File: src/rtl/valid_pacer.sv
// valid_pacer: buffers ready/valid requests in a small FIFO and issues them as single-cycle
// o_valid pulses spaced at least LATENCY cycles apart. Define VALID_PACER_SVA_EN to bind protocol assertions.
module valid_pacer #(
    parameter int LATENCY = 4,
    parameter int DATA_W  = 8,
    parameter int DEPTH   = 4
) (
    input  logic                       clk,
    input  logic                       rst_n,
    input  logic                       i_enable,
    input  logic                       i_req_valid,
    output logic                       o_req_ready,
    input  logic [DATA_W-1:0]          i_req_data,
    output logic                       o_valid,
    output logic [DATA_W-1:0]          o_data,
    output logic                       o_busy,
    output logic [$clog2(DEPTH+1)-1:0] o_count
);

    localparam int PW = $clog2(DEPTH);
    localparam int CW = $clog2(DEPTH + 1);
    localparam int GW = $clog2(LATENCY + 1);

    typedef enum logic [1:0] {
        ST_IDLE  = 2'd0,
        ST_PULSE = 2'd1,
        ST_GAP   = 2'd2
    } state_t;

    state_t            state_r;
    state_t            state_nxt_s;
    logic [GW-1:0]     gap_r;
    logic [GW-1:0]     gap_nxt_s;
    logic [DATA_W-1:0] mem_r [DEPTH];
    logic [PW-1:0]     wr_ptr_r;
    logic [PW-1:0]     rd_ptr_r;
    logic [CW-1:0]     count_r;
    logic              push_s;
    logic              pop_s;
    logic              can_issue_s;
    logic              valid_r;
    logic              busy_r;
    logic [DATA_W-1:0] data_r;

    assign o_req_ready = (count_r != CW'(DEPTH));
    assign push_s      = i_req_valid && o_req_ready;
    assign can_issue_s = i_enable && (count_r != CW'(0));

    assign o_valid = valid_r;
    assign o_data  = data_r;
    assign o_busy  = busy_r;
    assign o_count = count_r;

    // State and gap counter registers.
    always_ff @(posedge clk or negedge rst_n) begin
        if (!rst_n) begin
            state_r <= ST_IDLE;
            gap_r   <= GW'(0);
        end else begin
            state_r <= state_nxt_s;
            gap_r   <= gap_nxt_s;
        end
    end

    // Next-state logic; a pop can only be decided in IDLE or on the final GAP cycle.
    always_comb begin
        state_nxt_s = state_r;
        gap_nxt_s   = gap_r;
        pop_s       = 1'b0;
        case (state_r)
            ST_IDLE: begin
                if (can_issue_s) begin
                    pop_s       = 1'b1;
                    state_nxt_s = ST_PULSE;
                end else begin
                    state_nxt_s = ST_IDLE;
                end
            end
            ST_PULSE: begin
                gap_nxt_s   = GW'(LATENCY - 1);
                state_nxt_s = ST_GAP;
            end
            ST_GAP: begin
                gap_nxt_s = gap_r - GW'(1);
                if (gap_r == GW'(1)) begin
                    if (can_issue_s) begin
                        pop_s       = 1'b1;
                        state_nxt_s = ST_PULSE;
                    end else begin
                        state_nxt_s = ST_IDLE;
                    end
                end else begin
                    state_nxt_s = ST_GAP;
                end
            end
            default: begin
                gap_nxt_s   = GW'(0);
                state_nxt_s = ST_IDLE;
            end
        endcase
    end

    // FIFO storage and pointers; pointer wrap relies on DEPTH being a power of two.
    always_ff @(posedge clk or negedge rst_n) begin
        if (!rst_n) begin
            for (int i = 0; i < DEPTH; i++) begin
                mem_r[i] <= {DATA_W{1'b0}};
            end
            wr_ptr_r <= PW'(0);
            rd_ptr_r <= PW'(0);
        end else begin
            if (push_s) begin
                mem_r[wr_ptr_r] <= i_req_data;
                wr_ptr_r        <= wr_ptr_r + PW'(1);
            end else begin
                wr_ptr_r <= wr_ptr_r;
            end
            if (pop_s) begin
                rd_ptr_r <= rd_ptr_r + PW'(1);
            end else begin
                rd_ptr_r <= rd_ptr_r;
            end
        end
    end

    // Occupancy counter.
    always_ff @(posedge clk or negedge rst_n) begin
        if (!rst_n) begin
            count_r <= CW'(0);
        end else begin
            case ({push_s, pop_s})
                2'b10:   count_r <= count_r + CW'(1);
                2'b01:   count_r <= count_r - CW'(1);
                default: count_r <= count_r;
            endcase
        end
    end

    // Registered outputs; o_data holds the last issued entry between pulses.
    always_ff @(posedge clk or negedge rst_n) begin
        if (!rst_n) begin
            valid_r <= 1'b0;
            busy_r  <= 1'b0;
            data_r  <= {DATA_W{1'b0}};
        end else begin
            valid_r <= pop_s;
            busy_r  <= (state_nxt_s != ST_IDLE);
            if (pop_s) begin
                data_r <= mem_r[rd_ptr_r];
            end else begin
                data_r <= data_r;
            end
        end
    end

`ifdef VALID_PACER_SVA_EN
    valid_pacer_sva #(
        .LATENCY (LATENCY),
        .DEPTH   (DEPTH)
    ) u_sva (
        .clk   (clk),
        .rst_n (rst_n),
        .valid (valid_r),
        .push  (push_s),
        .pop   (pop_s),
        .count (count_r)
    );
`endif

endmodule

`ifdef VALID_PACER_SVA_EN
// Protocol checker for valid_pacer: pulse spacing and FIFO occupancy bounds.
module valid_pacer_sva #(
    parameter int LATENCY = 4,
    parameter int DEPTH   = 4
) (
    input logic                       clk,
    input logic                       rst_n,
    input logic                       valid,
    input logic                       push,
    input logic                       pop,
    input logic [$clog2(DEPTH+1)-1:0] count
);
    localparam int CW = $clog2(DEPTH + 1);

    // Each k checks one cycle of the mandatory low window after a pulse.
    for (genvar k = 1; k < LATENCY; k++) begin : g_space
        a_space: assert property (@(posedge clk) disable iff (!rst_n) valid |-> ##k !valid);
    end

    a_no_push_full: assert property (@(posedge clk) disable iff (!rst_n) push |-> (count != CW'(DEPTH)));
    a_no_pop_empty: assert property (@(posedge clk) disable iff (!rst_n) pop |-> (count != CW'(0)));
    a_count_bound:  assert property (@(posedge clk) disable iff (!rst_n) count <= CW'(DEPTH));
endmodule
`endif

File: config.mk
export PLATFORM = asap7
export DESIGN_NAME = valid_pacer
export DESIGN_NICKNAME = d
export VERILOG_FILES = /design/src/rtl/valid_pacer.sv
export SDC_FILE = /design/constraint.sdc
export NUM_CORES = 1
export LEC_CHECK = 0
export BUFFER_PORTS_ARGS = -buffer_cell BUFx4_ASAP7_75t_R
export CAP_MARGIN = 0
export CORE_MARGIN = 3
export CORE_UTILIZATION = 30
export CORNER = BC
export DETAILED_ROUTE_END_ITERATION = 10
export PLACE_DENSITY = 0.5
export SLEW_MARGIN = 10
export SYNTH_ARGS = -nofsm -noshare
export SYNTH_HDL_FRONTEND = slang
export SYNTH_SLANG_ARGS = --single-unit
File: constraint.sdc
# times in ps, capacitances in fF
create_clock -name clk -period 200 [get_ports clk]
set_input_delay 40 -clock clk [delete_from_list [all_inputs] [get_ports clk]]
set_output_delay 40 -clock clk [all_outputs]
set_load 5 [all_outputs]
==> results of run 1 <==
-- path summary, 6_finish.rpt --
kind	from	to	slack, ps	cells after the start
worst max-delay path	o_count[0]	o_req_ready	8	3
max in group asynchronous	rst_n	wr_ptr_r[0]	164	1
worst max register to register	o_count[0]	mem_r[31]	13	6
min in group clk	i_req_data[2]	mem_r[26]	14	2
worst min register to register	o_data[5]	o_data[5]	40	1
worst min-delay path	rst_n	mem_r[15]	9	1
-- area by class of cell --
class / instances / share of cell area
Sequential cell: 53 / 0.4339
Multi-Input combinational cell: 153 / 0.3259
Timing Repair Buffer: 38 / 0.08470
Tap cell: 82 / 0.05164
Tie cell: 53 / 0.05006
Inverter: 37 / 0.03621
Clock buffer: 6 / 0.01606
Clock inverter: 1 / 0.001574
-- critical path: stages (launching register included) --
cell	delay, ps
DFFASRHQNx1_ASAP7_75t_R	57
NAND2x2_ASAP7_75t_R	15
OR2x2_ASAP7_75t_R	16
BUFx4_ASAP7_75t_R	20
-- per-stage QoR --
step / hold slack, ps / cell area (um^2) / worst slack, ps / std cells
after floorplan: 23.10 / 41.47 / 19.20 / 312
after global placement: 40.14 / 45.14 / 19.55 / 412
after detailed placement: 39.97 / 45.14 / 17.69 / 412
after CTS: 12.60 / 46.22 / 0.5824 / 422
after global routing: 8.589 / 46.31 / 2.237 / 423
final: 9.025 / 46.31 / 7.529 / 423
-- logic make-up after synthesis --
group                  count (synthesis)
AO/OA/AOI/OAI                         72
XOR/XNOR                               7
buffers and inverters                 53
flip-flops                            53
other                                  1
AND/OR/NAND/NOR                       74
-- metal layers --
| layer | share of wire | GRT usage | up-vias |
|---|---|---|---|
| M2 | 0.45 | 0.07374 | 1320 |
| M7 | 0 | 0 | - |
| M1 | - | - | 939 |
| M6 | 0 | 0 | 0 |
| M3 | 0.44 | 0.05253 | 83 |
| M5 | 0.048 | 0.01310 | 0 |
| M4 | 0.062 | 0.008899 | 17 |
-- power groups by stage --
stage          Combinational (mW)  Sequential [mW]  Clock (mW)
2_1_floorplan                1.04            0.854           0
5_1_grt                      1.26            0.862       0.241
4_1_cts                      1.20            0.852       0.230
3_5_place_dp                 1.17            0.874           0
3_3_place_gp                 1.17            0.873           0
6_report                     1.19            0.850       0.224
-- flip-flops by register name, summed over array words and instances, names as in the netlist --
| register | flops |
|---|---|
| mem_r | 32 |
| state_r | 1 |
| o_busy | 1 |
| o_data | 8 |
| o_valid | 1 |
| o_count | 3 |
| rd_ptr_r | 2 |
| gap_r | 3 |
| wr_ptr_r | 2 |
-- synthesized netlist by cell type --
master and n:
DFFASRHQNx1_ASAP7_75t_R 53, BUFx6f_ASAP7_75t_R 4, AOI21x1_ASAP7_75t_R 4, NOR2x1_ASAP7_75t_R 23, AND2x2_ASAP7_75t_R 8, INVx5_ASAP7_75t_R 1, OR2x2_ASAP7_75t_R 2, NAND2x2_ASAP7_75t_R 1
OR3x1_ASAP7_75t_R 9, AO21x1_ASAP7_75t_R 22, NAND2x1_ASAP7_75t_R 24, OA21x2_ASAP7_75t_R 19, BUFx3_ASAP7_75t_R 2, XNOR2x2_ASAP7_75t_R 6, OA211x2_ASAP7_75t_R 18, BUFx12f_ASAP7_75t_R 4
OR4x1_ASAP7_75t_R 2, AND3x1_ASAP7_75t_R 5, INVx1_ASAP7_75t_R 36, BUFx2_ASAP7_75t_R 5, BUFx4f_ASAP7_75t_R 1, XNOR2x1_ASAP7_75t_R 1, AO21x2_ASAP7_75t_R 6, OAI21x1_ASAP7_75t_R 3
TIEHIx1_ASAP7_75t_R 1
-- cell usage in the layout, fill, tap and decap left out, types with 2 or more instances in the layout --
cell / synthesis / layout
AND2x2_ASAP7_75t_R: 8 / 8
AND3x1_ASAP7_75t_R: 5 / 5
AO21x1_ASAP7_75t_R: 22 / 22
AO21x2_ASAP7_75t_R: 6 / 6
AOI21x1_ASAP7_75t_R: 4 / 4
BUFx3_ASAP7_75t_R: 2 / 9
BUFx4_ASAP7_75t_R: 0 / 30
BUFx6f_ASAP7_75t_R: 4 / 4
DFFASRHQNx1_ASAP7_75t_R: 53 / 53
INVx1_ASAP7_75t_R: 36 / 36
NAND2x1_ASAP7_75t_R: 24 / 24
NOR2x1_ASAP7_75t_R: 23 / 23
OA211x2_ASAP7_75t_R: 18 / 18
OA21x2_ASAP7_75t_R: 19 / 19
OAI21x1_ASAP7_75t_R: 3 / 3
OR2x2_ASAP7_75t_R: 2 / 2
OR3x1_ASAP7_75t_R: 9 / 9
OR4x1_ASAP7_75t_R: 2 / 2
TIEHIx1_ASAP7_75t_R: 1 / 53
XNOR2x2_ASAP7_75t_R: 6 / 6
-- repair_timing --
action / 4_1_cts / 5_1_grt
setup endpoints to repair: 1 / 1
hold buffers: 0 / 0
pin swaps: 0 / 1
setup buffers: 3 / 1
endpoints found under the hold margin: 0 / 0
==> flow_summary_export.csv, run 1 <==
group,metric,value,unit
power_and_ir_drop,seq_power_share,0.375,
synthesis,yosys-top-cells-area,"DFFASRHQNx1_ASAP7_75t_R 51%, NAND2x1_ASAP7_75t_R 5.4%, OA211x2_ASAP7_75t_R 5.4%, NOR2x1_ASAP7_75t_R 5.1%, OA21x2_ASAP7_75t_R 4.9%",
hold_path,worstHoldPathType,"primary input to asynchronous set/reset pin",
sta,slew_headroom,0.6774,
power_and_ir_drop,fin_total_pwr,2.268,mW
floorplanning,placeable_core_region,126.1,um^2
run,cap_violations,0,
sta,setup_repair_after_global_routing_missed_its_margin,"false",
placed_design,gp_routability_congestion,0.4962,
placed_design,detailedPlacementHpwl,502.2,um
cts,cts-htree-levels,2,
final_layout,syn2layout_area_growth,18.15,%
sta,period_share,0.9624,
sta,finClkSkew,2.834,ps
sta,slew_viol_final,0,
worst_setup_path,crit_path_start_kind,"flop",
sta,report.final.hold_viol_count,0,
detailed_routing,dr_wl_m3,319,um
synthesis,syn_inst,260,
synthesis,adder_and_majority_gate_portion_of_the_synthesized_area,0,
synthesis,synth_xor_area_frac,0.02902,
cts,cts_tree,"built",
global_routing,number_of_global_route_vias_before_repair,2167,
detailed_routing,drtAntennaViolNets,0,
cts,clk_latency,44,ps
synthesis,yosysTopAreaCellShare,0.5126,
synthesis,yosys_warning_total,1,
placed_design,portBuffers,25,
floorplanning,num_rows,41,
sta,setup_viol,0,
worst_setup_path,cp.arrival,152,ps
run_status,run_status,"complete, no violations",
final_layout,postLayoutCoreUtil,0.3671,
cts,tritoncts_num_sinks,53,
final_layout,layout-drive-gt1-share,0.3109,
sta,timing.final.crit_period,192.5,ps
final_layout,finish.net_count,353,
global_routing,grt_first_pass_wirelength,1166,um
detailed_routing,detail_route.first_pass.iterations,3,
power_and_ir_drop,clock_power_share,0.099,
synthesis,seq_area_frac_synth,0.5126,
power_and_ir_drop,vdd_drop_max,7099,uV
detailed_routing,via_count,2359,
floorplanning,io_pins,26,
power_and_ir_drop,total_switching_power,0.8335,mW
sta,fin_setup_tns,0,ps
synthesis,synthesis.area_per_instance,0.1507,um^2
power_and_ir_drop,switching_share,0.3675,
final_layout,final-seq-area,20.09,um^2
global_routing,gr-total-overflow,0,
power_and_ir_drop,cell_internal_pwr,1.434,mW
floorplanning,die-area,303.8,um^2
floorplanning,die_w,17.43,um
cts,cts.clk_slew.worst_paths,21,ps
worst_setup_path,setup.worst_path.end_class,"output port",
floorplanning,die_y,17.43,um
floorplanning,floorplan.initialDensity,0.3107,
synthesis,syn_std_cell_area,39.19,um^2
global_routing,grt_util_all_layers,0.03022,
synthesis,complex_gate_fraction_of_the_synthesized_area,0.1886,
detailed_routing,post_drt_wl_per_cell,1.728,um
detailed_routing,m4_length,45,um
synthesis,yosysUniqueCellTypes,25,
cts,cts-resized-gates,0,
power_and_ir_drop,leakage,22.14,nW
cts,clk_root_buffer_cell,"BUFx4_ASAP7_75t_R",
cts,clk_path_buf_depth,2,
detailed_routing,drt-vias-per-instance,5.577,
final_layout,insertedDiodeCount,0,
synthesis,yosys_register_bits,53,
final_layout,fill_cell_total_of_the_finished_layout,641,
sta,fmax,5.196,GHz
sta,worst_slew_pin_slew,103.2,ps
power_and_ir_drop,power_density,48970,nW/um^2
detailed_routing,routed_wl,731,um
detailed_routing,initialDrtViolationCount,58,
worst_setup_path,timing.critical_path.required,160,ps
detailed_routing,drc,0,
final_layout,multiInputGateArea,15.09,um^2
detailed_routing,wl_m2,331,um
synthesis,dominant_combinational_cell_family_by_area_after_synthesis,"compound AO/OA/AOI/OAI gates",
cts,cts_inserted_buffers,5,
worst_setup_path,critPathKind,"flop to output port",
worst_setup_path,worstPathMaxFanout,4,
global_routing,grt_max_degree,54,
synthesis,yosys.area_share.simple,0.1674,
synthesis,most_area_hungry_cell_type_in_the_yosys_netlist,"DFFASRHQNx1_ASAP7_75t_R",
power_and_ir_drop,combinationalPowerShare,0.527,
(Power assumes the default switching activity.)
==> inputs of run 2 (changes only) <==
--- a/config.mk
+++ b/config.mk
@@ -11,6 +11,7 @@
 export CORE_UTILIZATION = 30
 export CORNER = BC
 export DETAILED_ROUTE_END_ITERATION = 10
+export GPL_TIMING_DRIVEN = 0
 export PLACE_DENSITY = 0.5
 export SLEW_MARGIN = 10
 export SYNTH_ARGS = -nofsm -noshare
==> run 2 against run 1 <==
  * Global-route usage rose by 0.20 points
  * Flip-flop and latch count did not move
  * Power rose by 2.6%
  * Combinational power rose by 5%
  * Via count rose by 3.6%
  * Critical endpoint unchanged
  * Largest power group unchanged
==> flow_summary_export.csv, run 2 (same netlist as run 1, synthesis figures left out) <==
group,metric,value,unit
final_layout,layout-drive-gt1-share,0.3228,
cts,cts_tree,"built",
floorplanning,die_y,17.43,um
sta,finClkSkew,3.358,ps
worst_setup_path,regToRegSetupSlack,9,ps
floorplanning,floorplan.initialDensity,0.3107,
final_layout,leading_cell_types_in_the_layout_fill_and_taps_excluded,"53 x DFFASRHQNx1_ASAP7_75t_R, 53 x TIEHIx1_ASAP7_75t_R, 36 x INVx1_ASAP7_75t_R",
worst_setup_path,crit_path_start_kind,"flop",
placed_design,placement_stage_worst_setup_slack,2.993,ps
sta,report.final.hold_viol_count,0,
placed_design,detailedPlacementHpwl,555.1,um
floorplanning,num_rows,41,
power_and_ir_drop,leakage,23.35,nW
detailed_routing,initialDrtViolationCount,43,
cts,cts_inserted_buffers,5,
power_and_ir_drop,switching_share,0.3683,
worst_setup_path,critPathCapture,"o_req_ready",
sta,slew_viol_final,0,
power_and_ir_drop,power_density,49070,nW/um^2
floorplanning,die-area,303.8,um^2
final_layout,insertedDiodeCount,0,
floorplanning,die_w,17.43,um
worst_setup_path,cp.arrival,154,ps
cts,clk_path_buf_depth,2,
final_layout,fill_cell_total_of_the_finished_layout,676,
global_routing,gr-total-overflow,0,
cts,cts.clk_slew.worst_paths,21,ps
power_and_ir_drop,fin_total_pwr,2.326,mW
detailed_routing,post_drt_wl_per_cell,1.839,um
global_routing,number_of_global_route_vias_before_repair,2233,
hold_path,worstHoldPathType,"primary input to asynchronous set/reset pin",
floorplanning,io_pins,26,
sta,fmax,5.166,GHz
detailed_routing,via_count,2444,
cts,cts-htree-levels,2,
sta,setup_ws,6.434,ps
sta,slew_headroom,0.6503,
sta,fin_setup_tns,0,ps
detailed_routing,routed_wl,789,um
final_layout,register_with_the_most_flip_flops,"mem_r",
power_and_ir_drop,total_switching_power,0.8565,mW
worst_setup_path,worst_r2r_path_depth,7,
worst_setup_path,timing.critical_path.required,160,ps
worst_setup_path,worst_setup_path_startpoint,"o_count[0]",
global_routing,grt_max_degree,54,
global_routing,grt_first_pass_wirelength,1215,um
sta,setup_repair_after_global_routing_missed_its_margin,"false",
power_and_ir_drop,combinationalPowerShare,0.539,
worst_setup_path,worstPathMaxFanout,4,
cts,clk_root_buffer_cell,"BUFx4_ASAP7_75t_R",
power_and_ir_drop,cell_internal_pwr,1.469,mW
sta,worst_slew_pin_slew,111.9,ps
sta,period_share,0.9678,
sta,setup_viol,0,
run,cap_violations,0,
detailed_routing,detail_route.first_pass.iterations,3,
final_layout,final_area,47.40,um^2
final_layout,syn2layout_area_growth,20.95,%
detailed_routing,drc,0,
sta,timing.final.crit_period,193.6,ps
power_and_ir_drop,clock_power_share,0.094,
worst_setup_path,reg2reg_from,"o_count[0]",
power_and_ir_drop,vdd_drop_max,8740,uV
final_layout,largest_register_ff_count,32,
placed_design,portBuffers,25,
floorplanning,placeable_core_region,126.1,um^2
cts,post_cts_hold_buffer_count,0,
cts,clk_latency,44,ps
placed_design,postPlaceCellArea,46.41,um^2
worst_setup_path,setup.worst_path.end_class,"output port",
worst_setup_path,critPathKind,"flop to output port",
global_routing,grt_util_all_layers,0.03220,
cts,tritoncts_num_sinks,53,
final_layout,finish.net_count,358,
power_and_ir_drop,seq_power_share,0.367,
detailed_routing,drtAntennaViolNets,0,
run_status,run_status,"complete, no violations",
worst_setup_path,r2r_end,"rd_ptr_r[1]",
placed_design,gp_routability_congestion,0.5191,
detailed_routing,drt-vias-per-instance,5.697,
## run 2: cell count changes in the layout (fill, tap and decap cells not counted), sizes merged
cell	delta
BUF	+6
## run 2: critical path: stages, from the launching register on
cell and delay, ps:
DFFASRHQNx1_ASAP7_75t_R 57, NAND2x2_ASAP7_75t_R 18, OR2x2_ASAP7_75t_R 19, BUFx4f_ASAP7_75t_R 14
## run 2: what timing repair did
item                       CTS  global route
resized for setup            0             1
pin swaps                    0             2
setup endpoints to repair    2             2
setup buffers                2             1
## run 2: worst min-delay path by stage
stage                      endpoint  slack (ps)     startpoint  cells past startpoint
after global placement    o_data[5]          40      o_data[5]                      1
after CTS                 mem_r[11]          12  i_req_data[3]                      2
after floorplan            gap_r[0]          23          rst_n                      0
final                     o_data[6]           9          rst_n                      1
after global routing      o_data[6]           9          rst_n                      1
after detailed placement  o_data[5]          40      o_data[5]                      1
## run 2: final cells by class
type / count / area [um^2] / share of cell area
sequential: 53 / 20.09 / 0.4239
multi-input combinational: 153 / 15.09 / 0.3184
timing repair buffer: 28 / 2.829 / 0.05967
tap: 82 / 2.391 / 0.05045
tie: 53 / 2.318 / 0.04891
buffer: 15 / 2.172 / 0.04583
inverter: 37 / 1.677 / 0.03537
clock buffer: 7 / 0.7582 / 0.01600
clock inverter: 1 / 0.07290 / 0.001538
## run 2: power by group through the flow
stage                     Sequential (mW)  Clock [mW]  Combinational [mW]
after floorplan                     0.854           0                1.04
after global placement              0.870           0                1.24
after detailed placement            0.871           0                1.25
after CTS                           0.854       0.226                1.27
after global routing                0.866       0.233                1.32
final                               0.853       0.219                1.25
## run 2: layer usage
layer,routed length [um],share of wire,GRT usage
M2,339,0.43,0.07232
M3,366,0.46,0.06041
M4,42,0.053,0.01070
M5,40,0.051,0.01389
M6,0,0,0
M7,0,0,0
## run 2: metrics by stage
stage / util / hold slack (ps) / std cells
after floorplan: - / 23.10 / 312
after global placement: 0.3679 / 39.52 / 419
after detailed placement: 0.3679 / 39.59 / 419
after CTS: 0.3759 / 12.17 / 429
after global routing: 0.3758 / 9.012 / 429
final: 0.3758 / 9.218 / 429
==> inputs of run 3 (changes only) <==
--- a/config.mk
+++ b/config.mk
@@ -6,13 +6,13 @@
 export NUM_CORES = 1
 export LEC_CHECK = 0
 export BUFFER_PORTS_ARGS = -buffer_cell BUFx4_ASAP7_75t_R
-export CAP_MARGIN = 0
+export CAP_MARGIN = 15
 export CORE_MARGIN = 3
-export CORE_UTILIZATION = 30
+export CORE_UTILIZATION = 40
 export CORNER = BC
 export DETAILED_ROUTE_END_ITERATION = 10
 export GPL_TIMING_DRIVEN = 0
-export PLACE_DENSITY = 0.5
+export PLACE_DENSITY = 0.61
 export SLEW_MARGIN = 10
 export SYNTH_ARGS = -nofsm -noshare
 export SYNTH_HDL_FRONTEND = slang
==> run 3 against run 2 <==
  * Global-route usage up 0.43 points
  * Clock power down 6%
  * Non-clock buffer count unchanged
  * Setup slack better by 0.28 ps
  * Wire length down 5.6%
  * Cell count down 2.8%
  * Combinational power about the same
  * First-iteration DRC count up 28%
  * Cell area down 0.86%
==> flow_summary_export.csv, run 3 (same netlist as run 1, synthesis figures left out) <==
group,metric,value,unit
power_and_ir_drop,power_density,49180,nW/um^2
sta,setup_viol,0,
final_layout,register_with_the_most_flip_flops,"mem_r",
final_layout,insertedDiodeCount,0,
detailed_routing,via_count,2490,
sta,fin_setup_tns,0,ps
floorplanning,floorplan.initialDensity,0.4220,
placed_design,detailedPlacementHpwl,529.3,um
final_layout,syn2layout_area_growth,19.90,%
sta,period_share,0.9665,
sta,slew_viol_final,0,
floorplanning,die_w,15.90,um
worst_setup_path,crit_path_start_kind,"flop",
final_layout,largest_register_ff_count,32,
cts,clk_root_buffer_cell,"BUFx2_ASAP7_75t_R",
detailed_routing,drtAntennaViolNets,0,
global_routing,grt_first_pass_wirelength,1175,um
sta,fmax,5.174,GHz
worst_setup_path,setup.worst_path.end_class,"flop",
final_layout,postLayoutCoreUtil,0.5060,
worst_setup_path,timing.critical_path.required,231,ps
sta,slew_headroom,0.6567,
final_layout,final-seq-area,20.09,um^2
worst_setup_path,cp.arrival,225,ps
sta,worst_slew_pin_slew,109.8,ps
detailed_routing,detail_route.first_pass.iterations,2,
cts,cts-htree-levels,2,
worst_setup_path,reg2reg_from,"o_count[0]",
detailed_routing,post_drt_wl_per_cell,1.787,um
floorplanning,die_y,15.90,um
final_layout,multiInputGateArea,15.09,um^2
run_status,run_status,"complete, no violations",
global_routing,gr-total-overflow,0,
floorplanning,die-area,252.7,um^2
cts,clk_path_buf_depth,2,
final_layout,finish.net_count,358,
worst_setup_path,worst_setup_path_startpoint,"o_count[0]",
detailed_routing,drt-vias-per-instance,5.971,
final_layout,leading_cell_types_in_the_layout_fill_and_taps_excluded,"53 x DFFASRHQNx1_ASAP7_75t_R, 53 x TIEHIx1_ASAP7_75t_R, 36 x INVx1_ASAP7_75t_R",
global_routing,grt_util_all_layers,0.03654,
worst_setup_path,worstPathMaxFanout,10,
placed_design,portBuffers,25,
sta,finClkSkew,4.312,ps
cts,cts_tree,"built",
cts,post_cts_hold_buffer_count,0,
detailed_routing,routed_wl,745,um
cts,clk_latency,43,ps
final_layout,layout-drive-gt1-share,0.3228,
hold_path,worstHoldPathType,"primary input to asynchronous set/reset pin",
detailed_routing,drc,0,
cts,cts.clk_slew.worst_paths,36,ps
global_routing,number_of_global_route_vias_before_repair,2305,
floorplanning,placeable_core_region,92.87,um^2
floorplanning,num_rows,35,
cts,cts_inserted_buffers,5,
placed_design,gp_routability_congestion,0.5423,
run,cap_violations,0,
worst_setup_path,critPathKind,"flop to flop",
cts,tritoncts_num_sinks,53,
power_and_ir_drop,vdd_drop_max,11540,uV
sta,setup_repair_after_global_routing_missed_its_margin,"false",
sta,timing.final.crit_period,193.3,ps
final_layout,fill_cell_total_of_the_finished_layout,516,
global_routing,grt_max_degree,54,
floorplanning,io_pins,26,
sta,report.final.hold_viol_count,0,
detailed_routing,initialDrtViolationCount,55,
power_and_ir_drop,leakage,23.33,nW
run 3: cell count changes in the layout (fill, tap and decap cells not counted), sizes merged:
| cell | previous run | this run |
|---|---|---|
| BUF | 50 | 49 |
| INV | 38 | 39 |
run 3: final timing paths:
check	to	slack, ps	cells after the start
setup / recovery	mem_r[6]	7	7
hold / removal	mem_r[9]	2	1
setup reg to reg	mem_r[6]	7	7
hold reg to reg	o_data[6]	41	1
max in group asynchronous	mem_r[14]	162	1
min in group clk	mem_r[10]	12	2
run 3: power by group:
group	internal (mW)	switching [mW]
registers	0.698	0.154
clock network	0.0748	0.132
logic	0.678	0.575
run 3: routing by layer:
metal  wire [um]  GRT usage  vias to the layer above  share of wire
M1             -          -                      952              -
M2           297    0.08111                     1411           0.40
M3           364    0.07219                      106           0.49
M4            54    0.01131                       21          0.072
M5            29    0.01277                        0          0.039
M6             0          0                        0              0
M7             0          0                        -              0
run 3: area by class of cell:
class / instances / area share
inverter: 37 / 0.03568
sequential: 53 / 0.4276
clock buffer: 6 / 0.01272
clock inverter: 2 / 0.003103
tie: 53 / 0.04933
multi-input combinational: 153 / 0.3211
timing repair buffer: 27 / 0.05833
buffer: 16 / 0.04871
tap: 70 / 0.04344
run 3: timing repair:
item,in CTS,in global routing
gates resized for setup,0,1
gates cloned,0,0
setup endpoints to repair,2,2
setup buffers,2,0
pin swaps,0,2
run 3: worst max-delay path, stage by stage, from the launching register on:
cell	delay [ps]
DFFASRHQNx1_ASAP7_75t_R	58
NAND2x2_ASAP7_75t_R	17
OAI21x1_ASAP7_75t_R	12
OR3x1_ASAP7_75t_R	22
BUFx3_ASAP7_75t_R	21
BUFx4f_ASAP7_75t_R	23
NAND2x1_ASAP7_75t_R	10
OA21x2_ASAP7_75t_R	16
run 3: through the flow:
step / hold slack (ps) / area [um^2] / total power [mW] / cells / setup slack (ps)
finish: 1.622 / 46.99 / 2.311 / 417 / 6.709
global route: 2.178 / 46.99 / 2.400 / 417 / 0.6616
CTS: 7.502 / 46.98 / 2.323 / 417 / 2.407
detailed placement: 39.92 / 46.06 / 2.111 / 407 / 5.324
global placement: 39.68 / 46.06 / 2.103 / 407 / 5.857
floorplan: 23.10 / 41.47 / 1.896 / 312 / 19.20
